**src/rtl/fifo_rd_sched.sv**
```systemverilog
// rtl/fifo_rd_sched.sv - read-side scheduler: FIFO pop, skid buffer, rotating distribution
module fifo_rd_sched #(
  parameter int WIDTH      = 32,
  parameter int NUM_DEST   = 4,
  parameter int SKID_DEPTH = 4
) (
  input  logic                rclk,
  input  logic                rst_n,
  input  logic                fifo_rempty,
  input  logic [WIDTH-1:0]    fifo_rdata,
  output logic                fifo_rinc,
  input  logic [NUM_DEST-1:0] dest_en,
  output logic [WIDTH-1:0]    out_data,
  output logic [NUM_DEST-1:0] out_valid,
  input  logic [NUM_DEST-1:0] out_ready,
  output logic [15:0]         sent_cnt,
  output logic                busy
);
  localparam int PW = (NUM_DEST > 1) ? $clog2(NUM_DEST) : 1;
  localparam int AW = (SKID_DEPTH > 1) ? $clog2(SKID_DEPTH) : 1;
  localparam int CW = $clog2(SKID_DEPTH + 1);
  localparam int OW = CW + 1;

  logic [WIDTH-1:0] mem [SKID_DEPTH];
  logic [AW-1:0]    head;
  logic [AW-1:0]    tail;
  logic [CW-1:0]    cnt;
  logic             v1;
  logic             v2;
  logic [PW-1:0]    ptr;
  logic [PW-1:0]    ptr_next_en;
  logic [OW-1:0]    occ;
  logic             xfer;

  // In-flight words reserve buffer space; a same-cycle drain is deliberately not credited.
  assign occ       = OW'(cnt) + OW'(v1) + OW'(v2);
  assign fifo_rinc = !fifo_rempty && (|dest_en) && (occ < OW'(SKID_DEPTH));
  assign out_data  = mem[head];
  assign busy      = (cnt != '0) || v1 || v2 || fifo_rinc;
  assign xfer      = |(out_valid & out_ready);

  always_comb begin
    out_valid = '0;
    if ((cnt != '0) && dest_en[ptr]) out_valid[ptr] = 1'b1;
  end

  // Nearest enabled index after ptr, cyclically; ptr itself when no other is enabled.
  always_comb begin
    ptr_next_en = ptr;
    for (int k = NUM_DEST - 1; k >= 1; k--) begin
      if (dest_en[PW'((int'(ptr) + k) % NUM_DEST)])
        ptr_next_en = PW'((int'(ptr) + k) % NUM_DEST);
    end
  end

  always_ff @(posedge rclk or negedge rst_n) begin
    if (!rst_n) begin
      head     <= '0;
      tail     <= '0;
      cnt      <= '0;
      v1       <= 1'b0;
      v2       <= 1'b0;
      ptr      <= '0;
      sent_cnt <= '0;
      for (int i = 0; i < SKID_DEPTH; i++) mem[i] <= '0;
    end else begin
      v1 <= fifo_rinc;
      v2 <= v1;
      if (v2) begin
        mem[tail] <= fifo_rdata;
        tail      <= (tail == AW'(SKID_DEPTH - 1)) ? '0 : tail + 1'b1;
      end
      if (xfer) begin
        head     <= (head == AW'(SKID_DEPTH - 1)) ? '0 : head + 1'b1;
        sent_cnt <= sent_cnt + 16'd1;
      end
      case ({v2, xfer})
        2'b10:   cnt <= cnt + 1'b1;
        2'b01:   cnt <= cnt - 1'b1;
        default: cnt <= cnt;
      endcase
      if (xfer || !dest_en[ptr]) ptr <= ptr_next_en;
    end
  end
endmodule

```
**config.mk**
```make
export PLATFORM = ihp-sg13g2
export DESIGN_NAME = fifo_rd_sched
export DESIGN_NICKNAME = d
export VERILOG_FILES = /design/src/rtl/fifo_rd_sched.sv
export SDC_FILE = /design/constraint.sdc
export NUM_CORES = 1
export LEC_CHECK = 0
export BUFFER_PORTS_ARGS = -buffer_cell sg13g2_buf_2
export CORE_ASPECT_RATIO = 2
export CORE_MARGIN = 20
export CORE_UTILIZATION = 62
export DETAILED_ROUTE_END_ITERATION = 10
export GPL_TIMING_DRIVEN = 0
export PLACE_DENSITY = 0.95
export SLEW_MARGIN = 40
export SYNTH_ARGS = -nofsm -noshare
export SYNTH_HDL_FRONTEND = slang
export SYNTH_SLANG_ARGS = --single-unit
```
**constraint.sdc**
```tcl
create_clock -name rclk -period 3.8 [get_ports rclk]
set_input_delay 0.76 -clock rclk [delete_from_list [all_inputs] [get_ports rclk]]
set_output_delay 0.76 -clock rclk [all_outputs]
set_load 0.01 [all_outputs]
```
# Word level (Yosys, flattened, before mapping)
# Cells that the tools add are included.
[word_totals]
elab_cells = 80
inputBits = 43
ff_bits = 155
[classes]
eq_ne = 4
order_cmp = 9
n_mux = 26
n_bitwise = 3
n_addsub = 10
n_reduce_logical = 17
[ops]
columns = ["operator", "count"]
rows = [
  ["bitwise mux 128 bit", 1],
  ["two-way mux 32 bit", 3],
  ["binary-select mux 32 bit (select 2 bit)", 1],
  ["demux 32 bit (select 2 bit)", 1],
  ["adder 16 x 1 -> 16 bit (second input constant)", 1],
  ["< comparator 2 x 4 -> 1 bit (second input constant)", 3],
  ["two-way mux 2 bit", 5],
  ["binary-select mux 1 bit (select 2 bit)", 4],
  ["two-way mux 1 bit", 8],
  ["OR reduction 4 bit", 2],
  ["adder 2 x 1 -> 2 bit (second input constant)", 3],
  ["== test 2 bit (second input constant)", 3],
  ["greater-or-equal comparator 3 bit (second input constant)", 2],
  ["NOT 2 -> 3 bit", 2],
  ["case mux 3 bit (2 select lines)", 1],
  ["nonzero test 3 bit", 2],
  ["logical AND 1 bit", 5],
  ["adder 2 bit (second input constant)", 2],
  ["adder 3 x 1 -> 4 bit", 1],
  ["adder 4 x 1 -> 4 bit", 1],
  ["bitwise AND 4 bit", 1],
  ["logical OR 1 bit", 4],
  ["< comparator 4 x 3 -> 1 bit (second input constant)", 1],
  ["two-way mux 4 bit", 1],
  ["other kinds (10)", 11],
]

# Longest topological paths before layout
# Gate-level depths: netlist (run 1).
[depth]
depth_word = 9
ltp_mapped = 7
ltp_nobuf = 5

# Least setup slack after synthesis (run 1)
# OpenSTA, ideal clock, no wires.
[synth_path]
kind = "input port to output port"
startpoint = "in dest_en[1]"
endpoint = "out busy"
n_path_buf = 1
cell_stages = 5
arrival_ns = 1.188
t_required_ns = 3.040
slack_ns = 1.852
path_cell_list = "buf_8 -> or2_1 -> nor2b_1 -> or3_1 -> nand3_1"
[synth_between]
elab_chain_len = 4
[synth_lines]
columns = ["element", "line", "rtl"]
rows = [
  ["start: declaration", "12", "input logic [NUM_DEST-1:0] dest_en,"],
  ["OR reduction 4 bit", "37", "assign fifo_rinc = !fifo_rempty && (|dest_en) && (occ < OW'(SKID_DEPTH));"],
  ["logical AND 1 bit (2 in a row)", "37", ""],
  ["logical OR 1 bit", "39", "assign busy = (cnt != '0) || v1 || v2 || fifo_rinc;"],
  ["end: declaration", "17", "output logic busy"],
]
# Every way passes these cells.

# Worst setup path after layout (run 1)
[layout_path]
startpoint = "reg head[0]"
endpoint = "out out_data[22]"
[layout_between]
elab_chain_len = 4
[layout_lines]
columns = ["element", "line", "rtl"]
rows = [
  ["start: declaration", "25", "logic [AW-1:0] head;"],
  ["start signal: assignment", "74", "head <= (head == AW'(SKID_DEPTH - 1)) ? '0 : head + 1'b1;"],
  ["NOT 2 -> 3 bit (implied by the code)", "38", "assign out_data = mem[head];"],
  ["binary-select mux 32 bit (select 2 bit)", "38", ""],
  ["two-way mux 32 bit (implied by the code) (2 in a row)", "38", ""],
  ["end: declaration", "13", "output logic [WIDTH-1:0] out_data,"],
]
# Every way passes these cells. The select of a mux whose other input is x is not followed.

==> impl_results.md, run 1 <==
- Syn Area/Cell: 27.7 sq um
- Vias per cell: 7.18
- Clock buffer depth: 3
- Count leader, synth: dfrbpq_1
- Min Tclk post-route: 2460 ps
- Final setup vio count: 0
- Final Hold Fails: 0
- Commonest cells post-synth: dfrbpq_1 (155), mux2_1 (129), mux4_1 (36), buf_1 (20), xnor2_1 (17)
- Post-synth top area share: 59.2%
- Crit-path cells: buf_2 -> buf_2 -> buf_1 -> mux4_1 -> buf_2
- Area Growth Syn to Fin: 21.4%
- R2R Setup Slk: 1990 ps
- CTS tree: built
- Clock latency on the worst-skew pair: 370 ps
- Gr ovfl total: 0
- Seq cells post-synth: 155
- Post-synthesis sequential area ratio: 59.2%
- Clock-pin slew on the worst setup and hold paths: 30 ps
- Number of diodes: 0
- H-tree Lvls: 5
- Post-CTS Hold Buffers: 0
- Final period util: 64.8%
- Pwr/cell area: 486 mW/mm^2
- Dominant synthesized flop cell: dfrbpq_1
- Total track usage: 10.3%
- HPWL Detailed: 18400 microns
- Num rows: 53
- Total Routed Length: 25400 microns
- Initial DRC Count: 276
- Syn nets: 506
- Die W: 142 microns
- Initial core utilization: 63.2%
- N_taps: 0
- CTS sink cnt: 155
- Die height: 243 microns
- Final Slew Violations: 0
- Final Total Pwr: 7.56 mW
- WP data arrival: 1700 ps
- PortBufs: 93
- Worst-margin pin slew: 453 ps
- Setup TNS: 0 ps
- Area after DPL: 0.0140 sq mm
- Mapped Area: 0.0128 sq mm
- Most used cell, CP: buf_2
- Leading area contributor after synthesis: dfrbpq_1
- Startpoint Class: flip-flop
- Yosys warning count: 1
- RePlAce Congestion: 0.540
- Share of layout cells above drive strength 1: 24.5%
- Pin count of the biggest net entering global routing: 17
- Lkg Pwr: 446 nW
- CP Max Fanout: 8
- Core Footprint: 0.0203 sq mm
- Antenna violations before repair: 0
- Outcome: finished, violations left
- Final Cell Area: 0.0156 sq mm
- Die area: 0.0345 sq mm
- Via count: 4747
- Cts repair resizes: 0
- Vias in the first global route: 4905
- Clock skew: 7.56 ps
- First-pass GRT wire length: 38400 microns
- Failing checks: max-fanout violations
- Wire per inst: 38.5 microns
- Normalized max-slew margin: 81.9%
- Detail Route Antenna Nets: 0
- RSZ-0062 raised after global routing: false
- Worst ir drop on vdd: 6.00 mV
- Post-synth cell types: 33
- Max-fanout violation count: 1
- Peak Freq: 406 MHz
- IO Count: 97
- CP required: 3040 ps
- Drt pass-1 iters: 5
- Setup Crit Path Kind: flip-flop to output pin
- MaxCap Viol Count: 0
- Class of the worst hold path: flip-flop to flip-flop
- Drt drc: 0
- Endpoint class of the critical path: output pin
- Area contributors post-synth: dfrbpq_1 (59%), mux2_1 (18%), mux4_1 (11%), xnor2_1 (1.9%), buf_1 (1.1%)
- Worst path slowest cell: buf_1
- Layout Nets: 701
- Max stage delay on crit path: 380 ps
- Post-CTS setup buffers: 0
- Clock Root Buffer: buf_8
- Gate Count Post-Synth: 463
- Num CTS Buffers: 49
-- power by group --
| group | switching (mW) | total (mW) | internal [mW] |
|---|---|---|---|
| Sequential | 0.299 | 3.57 | 3.27 |
| Clock | 0.555 | 1.81 | 1.25 |
| Combinational | 0.895 | 2.19 | 1.29 |
| Total | 1.75 | 7.56 | 5.82 |
-- cells in the final DEF, fill, tap and decap left out, types with 6 or more instances in the layout --
master / n
mux4_1: 36
buf_8: 39
nand3_1: 7
buf_1: 71
nor2b_1: 7
buf_2: 99
nor2_1: 6
buf_16: 16
xor2_1: 6
inv_1: 12
mux2_1: 129
nand2_1: 13
nor3_1: 6
o21ai_1: 6
xnor2_1: 17
dfrbpq_1: 155
-- cells by family (layout without fill, tap and decap cells) --
logic type / after synthesis / in the layout / share of synthesized area, %
mux: 165 / 165 / 29.0
compound gates: 15 / 15 / 1.16
simple gates: 64 / 64 / 4.88
buf+inv: 41 / 239 / 3.18
xor+xnor: 23 / 23 / 2.60
flops: 155 / 155 / 59.2
-- final timing paths --
path                          from           end  depth (start not counted)
setup / recovery           head[0]  out_data[22]                          5
hold / removal                  v1            v2                          0
setup reg to reg            ptr[1]  sent_cnt[15]                          8
hold reg to reg                 v1            v2                          0
max in group asynchronous    rst_n       mem[98]                          5
min in group asynchronous    rst_n       mem[84]                          3
-- through the flow --
| step | utilization (%) | hold slack [ps] | instances | setup WS, ps |
|---|---|---|---|---|
| global placement | 67.4 | 207 | 556 | 1090 |
| detailed placement | 69.2 | 207 | 607 | 1670 |
| CTS | 76.7 | 223 | 661 | 1330 |
| floorplan | - | 203 | 463 | 1850 |
| global route | 76.7 | 227 | 661 | 1270 |
| finish | 76.7 | 226 | 661 | 1340 |
-- worst max-delay path, delay by kind of cell (launching register included) --
family,cells,cell delay (ps)
flops,1,170
buf+inv,4,800
mux,1,360
-- state kept, by name, indices dropped and copies added, names as in the netlist --
name and flops:
mem 128, sent_cnt 16, v2 1, cnt 3
v1 1, ptr 2, head 2, tail 2
-- layout make-up --
class | count | area, sq um
Sequential cell | 155 | 7590
Multi-Input combinational cell | 267 | 4820
Fill cell | 703 | 4720
Clock buffer | 49 | 1500
Timing Repair Buffer | 144 | 1210
Buffer | 34 | 370
Inverter | 7 | 38.1
Clock inverter | 5 | 27.2
-- routing by layer --
metal	global-route usage [%]	vias to the layer above	wire length, microns	part of all wire [%]
Metal3	13.7	160	9990	39
Metal5	0	-	17	0.067
Metal1	-	2264	-	-
Metal2	28.9	2321	14400	57
Metal4	0.339	2	1010	4.0
Power figures use the tool's default switching activity.
==> run 2, diff against run 1 <==
CORE_UTILIZATION = 57   (was 62)
PLACE_DENSITY = 0.9   (was 0.95)
clock period = 2.3 ns   (was 3.8 ns; I/O delays follow)
==> run 2 against run 1 <==
  * The flow still finishes with violations (max-fanout violations)
  * Sequential share of layout area unchanged
  * Clock skew down 2.7 ps
  * Global-route usage shrank 1.2 points
  * Register-to-register slack got worse by 1500 ps
  * Flip-flop and latch count unchanged
  * Critical path depth unchanged
  * Non-clock buffer count unchanged
  * Final cell count did not move
  * Combinational power grew 63%
  * Cell area unchanged
  * Largest cell class unchanged
==> impl_results.md, run 2 (synthesis results as in run 1) <==
- Share of layout cells above drive strength 1: 24.5% (unchanged)
- Final setup vio count: 0 (unchanged)
- Post-CTS setup buffers: 0 (unchanged)
- Total Routed Length: 24300 microns (-4.5%)
- Normalized max-slew margin: 81.8% (-0.16 points)
- RSZ-0062 raised after global routing: false
- Worst ir drop on vdd: 13.8 mV (+130%)
- Commonest non-fill, non-tap cell in the layout: dfrbpq_1
- CP delay by family, top: buffers and inverters
- Pin count of the biggest net entering global routing: 17 (unchanged)
- Clock share of power: 23.8% (about the same)
- CTS tree: built
- Max stage delay on crit path: 390 ps (about the same)
- Die W: 146 microns (+3.1%)
- Setup ws final: 150 ps (-1190 ps)
- Detail Route Antenna Nets: 0 (unchanged)
- Vias per cell: 6.99 (-2.7%)
- Drt drc: 0 (unchanged)
- Worst-margin pin slew: 458 ps (+4.04 ps)
- HPWL Detailed: 18000 microns (-1.7%)
- Area Growth Syn to Fin: 21.4% (unchanged)
- Clock skew: 4.81 ps (-2.75 ps)
- Total track usage: 9.06% (-1.2 points)
- Post-CTS Hold Buffers: 0 (unchanged)
- Most used cell, CP: buf_2
- Clock Root Buffer: buf_8
- Crit-path cells: buf_2 -> buf_2 -> buf_1 -> mux4_1 -> buf_2
- IO Count: 97 (unchanged)
- Die height: 252 microns (+3.6%)
- CTS sink cnt: 155 (unchanged)
- Sw frac: 22.6% (-0.51 points)
- Lkg Pwr: 541 nW (+21%)
- Buf/Inv on CP: 4 (unchanged)
- Pwr/cell area: 797 mW/mm^2 (+64%)
- RePlAce Congestion: 0.556 (+3.0%)
- Core Footprint: 0.0220 sq mm (+8.2%)
- Wire per inst: 36.7 microns (-4.5%)
- Antenna violations before repair: 0 (unchanged)
- Initial DRC Count: 246 (-11%)
- Commonest non-fill, non-tap cells in the layout: dfrbpq_1 (155), mux2_1 (129), buf_2 (99)
- Seq pwr share: 47.3% (about the same)
- Setup Slack @ Placement: 476 ps (-1200 ps)
- Peak Freq: 465 MHz
- Via count: 4620 (-2.7%)
- Worst path slowest cell: buf_1
- N_taps: 0 (unchanged)
- Number of flip-flops in the largest register: 128 (unchanged)
- Class of the worst hold path: flip-flop to flip-flop
- Die area: 0.0368 sq mm (+6.8%)
- Cts repair resizes: 0 (unchanged)
- Placed insts: 607 (unchanged)
- # fillers: 865 (+23%)
- Outcome: finished, violations left
- Largest Register: mem
- Startpoint Class: flip-flop
- Gr ovfl total: 0 (unchanged)
- Comb power frac: 28.8% (about the same)
- Final Slew Violations: 0 (unchanged)
- Clock latency on the worst-skew pair: 360 ps (about the same)
- Num rows: 55 (+3.8%)
- Layout Nets: 701 (unchanged)
- Num CTS Buffers: 49 (unchanged)
- WP data arrival: 1690 ps (about the same)
- CP Max Fanout: 8 (unchanged)
- Vias in the first global route: 4922 (+0.35%)
- PortBufs: 93 (unchanged)
- H-tree Lvls: 5 (unchanged)
- Min Tclk post-route: 2150 ps
- Biggest regs: mem: 128 flops, sent_cnt: 16 flops, cnt: 3 flops
- Clock buffer depth: 3 (unchanged)
- Initial core utilization: 58.4% (-4.8 points)
- Finished Layout Cells: 661 (unchanged)
- Endpoint class of the critical path: output pin
- Setup Crit Path Kind: flip-flop to output pin
- Psw: 2.81 mW (+60%)
- CP required: 1840 ps (-1200 ps)
- First-pass GRT wire length: 37200 microns (-3.2%)
- Number of diodes: 0 (unchanged)
- Clock-pin slew on the worst setup and hold paths: 30 ps (about the same)
- Final period util: 93.5%
- Failing checks: max-fanout violations
- Internal power: 9.61 mW (+65%)
- R2R Setup Slk: 470 ps (-1520 ps)
- Final Hold Fails: 0 (unchanged)
- MaxCap Viol Count: 0 (unchanged)
- Max-fanout violation count: 1 (unchanged)
- Drt pass-1 iters: 4 (-1)
run 2: cell counts in the layout (fill, tap and decap cells not counted):
Identical to the previous run, type by type.
run 2: worst paths after layout:
check	from	to	cells after the start
setup / recovery	head[0]	out_data[21]	5
hold reg to reg	v1	v2	0
setup reg to reg	ptr[1]	sent_cnt[15]	8
hold / removal	v1	v2	0
max in group asynchronous	rst_n	mem[34]	5
min in group asynchronous	rst_n	tail[1]	3
run 2: final cells by class:
class | count | area (sq um) | share of cell area [%]
Sequential cell | 155 | 7590 | 48.8
Multi-Input combinational cell | 267 | 4820 | 31.0
Clock buffer | 49 | 1500 | 9.66
Timing Repair Buffer | 144 | 1210 | 7.80
Buffer | 34 | 370 | 2.38
Inverter | 7 | 38.1 | 0.245
Clock inverter | 5 | 27.2 | 0.175
run 2: power by group through the flow:
stage,sequential (mW),clock (mW),combinational [mW]
after floorplan,5.72,0,2.48
after global placement,5.81,0,3.38
after detailed placement,5.88,0,3.58
after CTS,5.87,2.97,3.62
after global routing,5.96,3.09,3.84
final,5.87,2.96,3.58
run 2: per-layer routing:
metal | track usage, % | vias up | share of wire, % | wire length, microns
Metal3 | 12.1 | 128 | 39 | 9460
Metal2 | 25.4 | 2229 | 56 | 13600
Metal4 | 0.430 | 0 | 4.9 | 1180
Metal5 | 0 | - | 0 | 0
Metal1 | - | 2263 | - | -
run 2: stage by stage:
step | utilization, % | power, mW | hold slack [ps] | TNS (ps) | instance area, sq um
5_1_grt | 70.9 | 12.9 | 228 | 0 | 15600
3_3_place_gp | 62.2 | 9.19 | 212 | -13420 | 13700
3_5_place_dp | 63.9 | 9.46 | 217 | 0 | 14000
4_1_cts | 70.9 | 12.5 | 222 | 0 | 15600
6_report | 70.9 | 12.4 | 222 | 0 | 15600
2_1_floorplan | - | 8.20 | 203 | 0 | 12800
==> run 3, diff against run 2 <==
ABC_AREA = 1   (was not set)
CORE_UTILIZATION = 58   (was 57)
PLACE_DENSITY = 0.91   (was 0.9)
REMOVE_ABC_BUFFERS = 1   (was not set)
==> run 3 against run 2 <==
  * The flow still finishes with violations (max-fanout violations)
  * Register-to-register slack got worse by 250 ps
  * Combinational power shrank 9.8%
  * Sequential share of layout area is 0.94 points lower
  * Utilization grew 1.1 points
  * Hold slack got worse by 3.1 ps
  * Area after synthesis grew 2.4%
  * Sequential power about the same
  * Clock skew is 1.2 ps higher
  * Fmax is 1.2% lower
  * First-iteration DRC count up 80%
  * Power fell by 2.4%
==> impl_results.md, run 3 <==
- Hold path depth: 0 (unchanged)
- Hold_sp: v1
- R2R depth: 14 (+6)
- Vias in the first global route: 6586 (+34%)
- Number of diodes: 0 (unchanged)
- Setup ws final: 125 ps (-25.2 ps)
- Num rows: 55 (unchanged)
- Post-synth top area share: 57.8% (-1.4 points)
- Die area: 0.0370 sq mm (+0.49%)
- Normalized max-slew margin: 86.7% (+5.0 points)
- Die W: 146 microns (+0.23%)
- Clock-pin slew on the worst setup and hold paths: 30 ps (about the same)
- Endpoint class of the critical path: output pin
- Initial DRC Count: 444 (+80%)
- PortBufs: 96 (+3.2%)
- Commonest non-fill, non-tap cells in the layout: nand2_1 (216), dfrbpq_1 (154), o21ai_1 (135)
- Largest Register: mem
- Total track usage: 10.6% (+1.6 points)
- Share of layout cells above drive strength 1: 17.4% (-7.1 points)
- Clock Root Buffer: buf_8
- Clock buffer depth: 3 (unchanged)
- N_taps: 0 (unchanged)
- Critical R2R Launch: ptr[0]
- Drt pass-1 iters: 4 (unchanged)
- Final Cell Area: 0.0159 sq mm (+2.0%)
- Min Hold Slack: 219 ps (-3.06 ps)
- RSZ-0062 raised after global routing: false
- CP required: 1840 ps (about the same)
- Area contributors post-synth: dfrbpq_1 (58%), nand2_1 (12%), o21ai_1 (9.3%), a21oi_1 (4.8%), buf_1 (2.8%)
- WHS Endpoint: v2
- WP data arrival: 1710 ps (+20 ps)
- Number of flip-flops in the largest register: 128 (unchanged)
- Final Slew Violations: 0 (unchanged)
- Leading area contributor after synthesis: dfrbpq_1
- Yosys warning count: 1 (unchanged)
- Vias per cell: 6.46 (-7.6%)
- CP Max Fanout: 8 (unchanged)
- Setup Crit Path Kind: flip-flop to output pin
- Final setup vio count: 0 (unchanged)
- WL Metal3: 12100 microns (+28%)
- Layout Nets: 1047 (+49%)
- Biggest regs: mem: 128 flops, sent_cnt: 16 flops, cnt: 3 flops
- Outcome: finished, violations left
- Wire per inst: 28.4 microns (-23%)
- Commonest cells post-synth: nand2_1 (216), dfrbpq_1 (155), o21ai_1 (135), a21oi_1 (70), buf_1 (51)
- Clock skew: 6.04 ps (+1.22 ps)
- Pin count of the biggest net entering global routing: 17 (unchanged)
- Clock latency on the worst-skew pair: 360 ps (about the same)
- CTS sink cnt: 155 (unchanged)
- Area after DPL: 0.0143 sq mm (+1.8%)
- First-pass GRT wire length: 45000 microns (+21%)
- Final period util: 94.6% (+1.1 points)
- Routed Metal2 length: 15000 microns (+9.9%)
- Dominant synthesized flop cell: dfrbpq_1
- Final Hold Fails: 0 (unchanged)
- Count leader, synth: nand2_1
- Lkg Pwr: 507 nW (-6.4%)
- Post-synthesis sequential area ratio: 57.8% (-1.4 points)
- Commonest non-fill, non-tap cell in the layout: nand2_1
- Startpoint Class: flip-flop
- Setup Slack @ Placement: -26.4 ps (-502 ps)
- MaxCap Viol Count: 0 (unchanged)
- Gr ovfl total: 0 (unchanged)
- Worst-margin pin slew: 333 ps (-124 ps)
- Via count: 6502 (+41%)
- Initial core utilization: 59.5% (+1.1 points)
- CTS tree: built
- Antenna violations before repair: 0 (unchanged)
- Worst ir drop on vdd: 9.30 mV (-33%)
- Area Growth Syn to Fin: 20.9%
- IO Count: 97 (unchanged)
- Core Footprint: 0.0221 sq mm (+0.45%)
- Syn Area/Cell: 16.2 sq um (-41%)
- HPWL Detailed: 20700 microns (+15%)
- Num CTS Buffers: 49 (unchanged)
- Post-synth cell types: 28 (-15%)
- Metal4 WL: 1570 microns (+33%)
- Post-CTS setup buffers: 0 (unchanged)
- RePlAce Congestion: 0.537 (-3.4%)
- R2R Setup Slk: 220 ps (-250 ps)
- Gate Count Post-Synth: 808 (+75%)
- H-tree Lvls: 5 (unchanged)
- Min Tclk post-route: 2170 ps (+25.2 ps)
- Mapped Area: 0.0131 sq mm (+2.4%)
- Failing checks: max-fanout violations
- Seq cells post-synth: 155 (unchanged)
- End of the worst register-to-register path: sent_cnt[9]
- Pwr/cell area: 763 mW/mm^2 (-4.3%)
- Detail Route Antenna Nets: 0 (unchanged)
- Max-fanout violation count: 1 (unchanged)
- Post-CTS Hold Buffers: 0 (unchanged)
- Total Routed Length: 28600 microns (+18%)
- Die height: 253 microns (+0.26%)
- Peak Freq: 460 MHz (-1.2%)
- Drt drc: 0 (unchanged)
- Class of the worst hold path: flip-flop to flip-flop
run 3: cell count changes in the layout (fill, tap and decap cells not counted), sizes merged, moves of 18 or more:
cell and change:
mux2 -128, a22oi +30, mux4 -36, inv +45, a21oi +65, buf +22
nor2 +18, nand2 +208, o21ai +129
run 3: final cells by class:
cell class / instances / area (sq um)
Clock inverter: 5 / 27.2
Sequential cell: 155 / 7600
Multi-Input combinational cell: 546 / 4750
Clock buffer: 49 / 1500
Inverter: 52 / 316
Timing Repair Buffer: 200 / 1680
Fill cell: 979 / 6180
run 3: critical path: stages (launching register included):
cell and delay [ps]:
dfrbpq_1 170, buf_1 100, buf_1 140, buf_2 150
inv_2 70, buf_4 130, buf_2 150, buf_4 160
nand2_1 70, a22oi_1 110, buf_2 110
run 3: worst max path at each step:
| stage | startpoint | slack [ps] | to |
|---|---|---|---|
| final | head[0] | 130 | out_data[1] |
| after global routing | head[0] | 0.5 | out_data[0] |
| after CTS | head[0] | 4 | out_data[0] |
| after detailed placement | head[1] | -30 | out_data[26] |
| after global placement | head[0] | -1200 | out_data[9] |
| after floorplan | head[0] | 40 | out_data[0] |
run 3: report_power, final:
part	switching [mW]	internal (mW)
registers	0.494	5.40
logic	1.95	1.28
clock network	0.926	2.07
run 3: what timing repair did:
action | CTS | global route
resized for setup | 13 | 7
setup endpoints to repair | 31 | 22
pin swaps | 0 | 0
run 3: per-layer routing:
layer,global-route usage (%),part of all wire (%),up-vias
Metal1,-,-,3214
Metal2,28.1,52,3055
Metal3,15.6,42,229
Metal4,0.393,5.5,4
Metal5,0,0.031,-
run 3: metrics by stage:
stage / total power [mW] / TNS (ps) / cells / util, %
global route: 12.7 / 0 / 1007 / 72.0
finish: 12.1 / 0 / 1007 / 72.0
floorplan: 7.64 / 0 / 753 / -
detailed placement: 9.04 / -39.4 / 954 / 64.8
CTS: 12.1 / 0 / 1007 / 71.8
global placement: 8.82 / -111180 / 849 / 61.3
run 3: cell families after synthesis:
logic type,synth area share (%)
buf+inv,5.98
flops,57.8
mux,0.138
xor+xnor,2.10
simple gates,17.0
compound gates,16.9
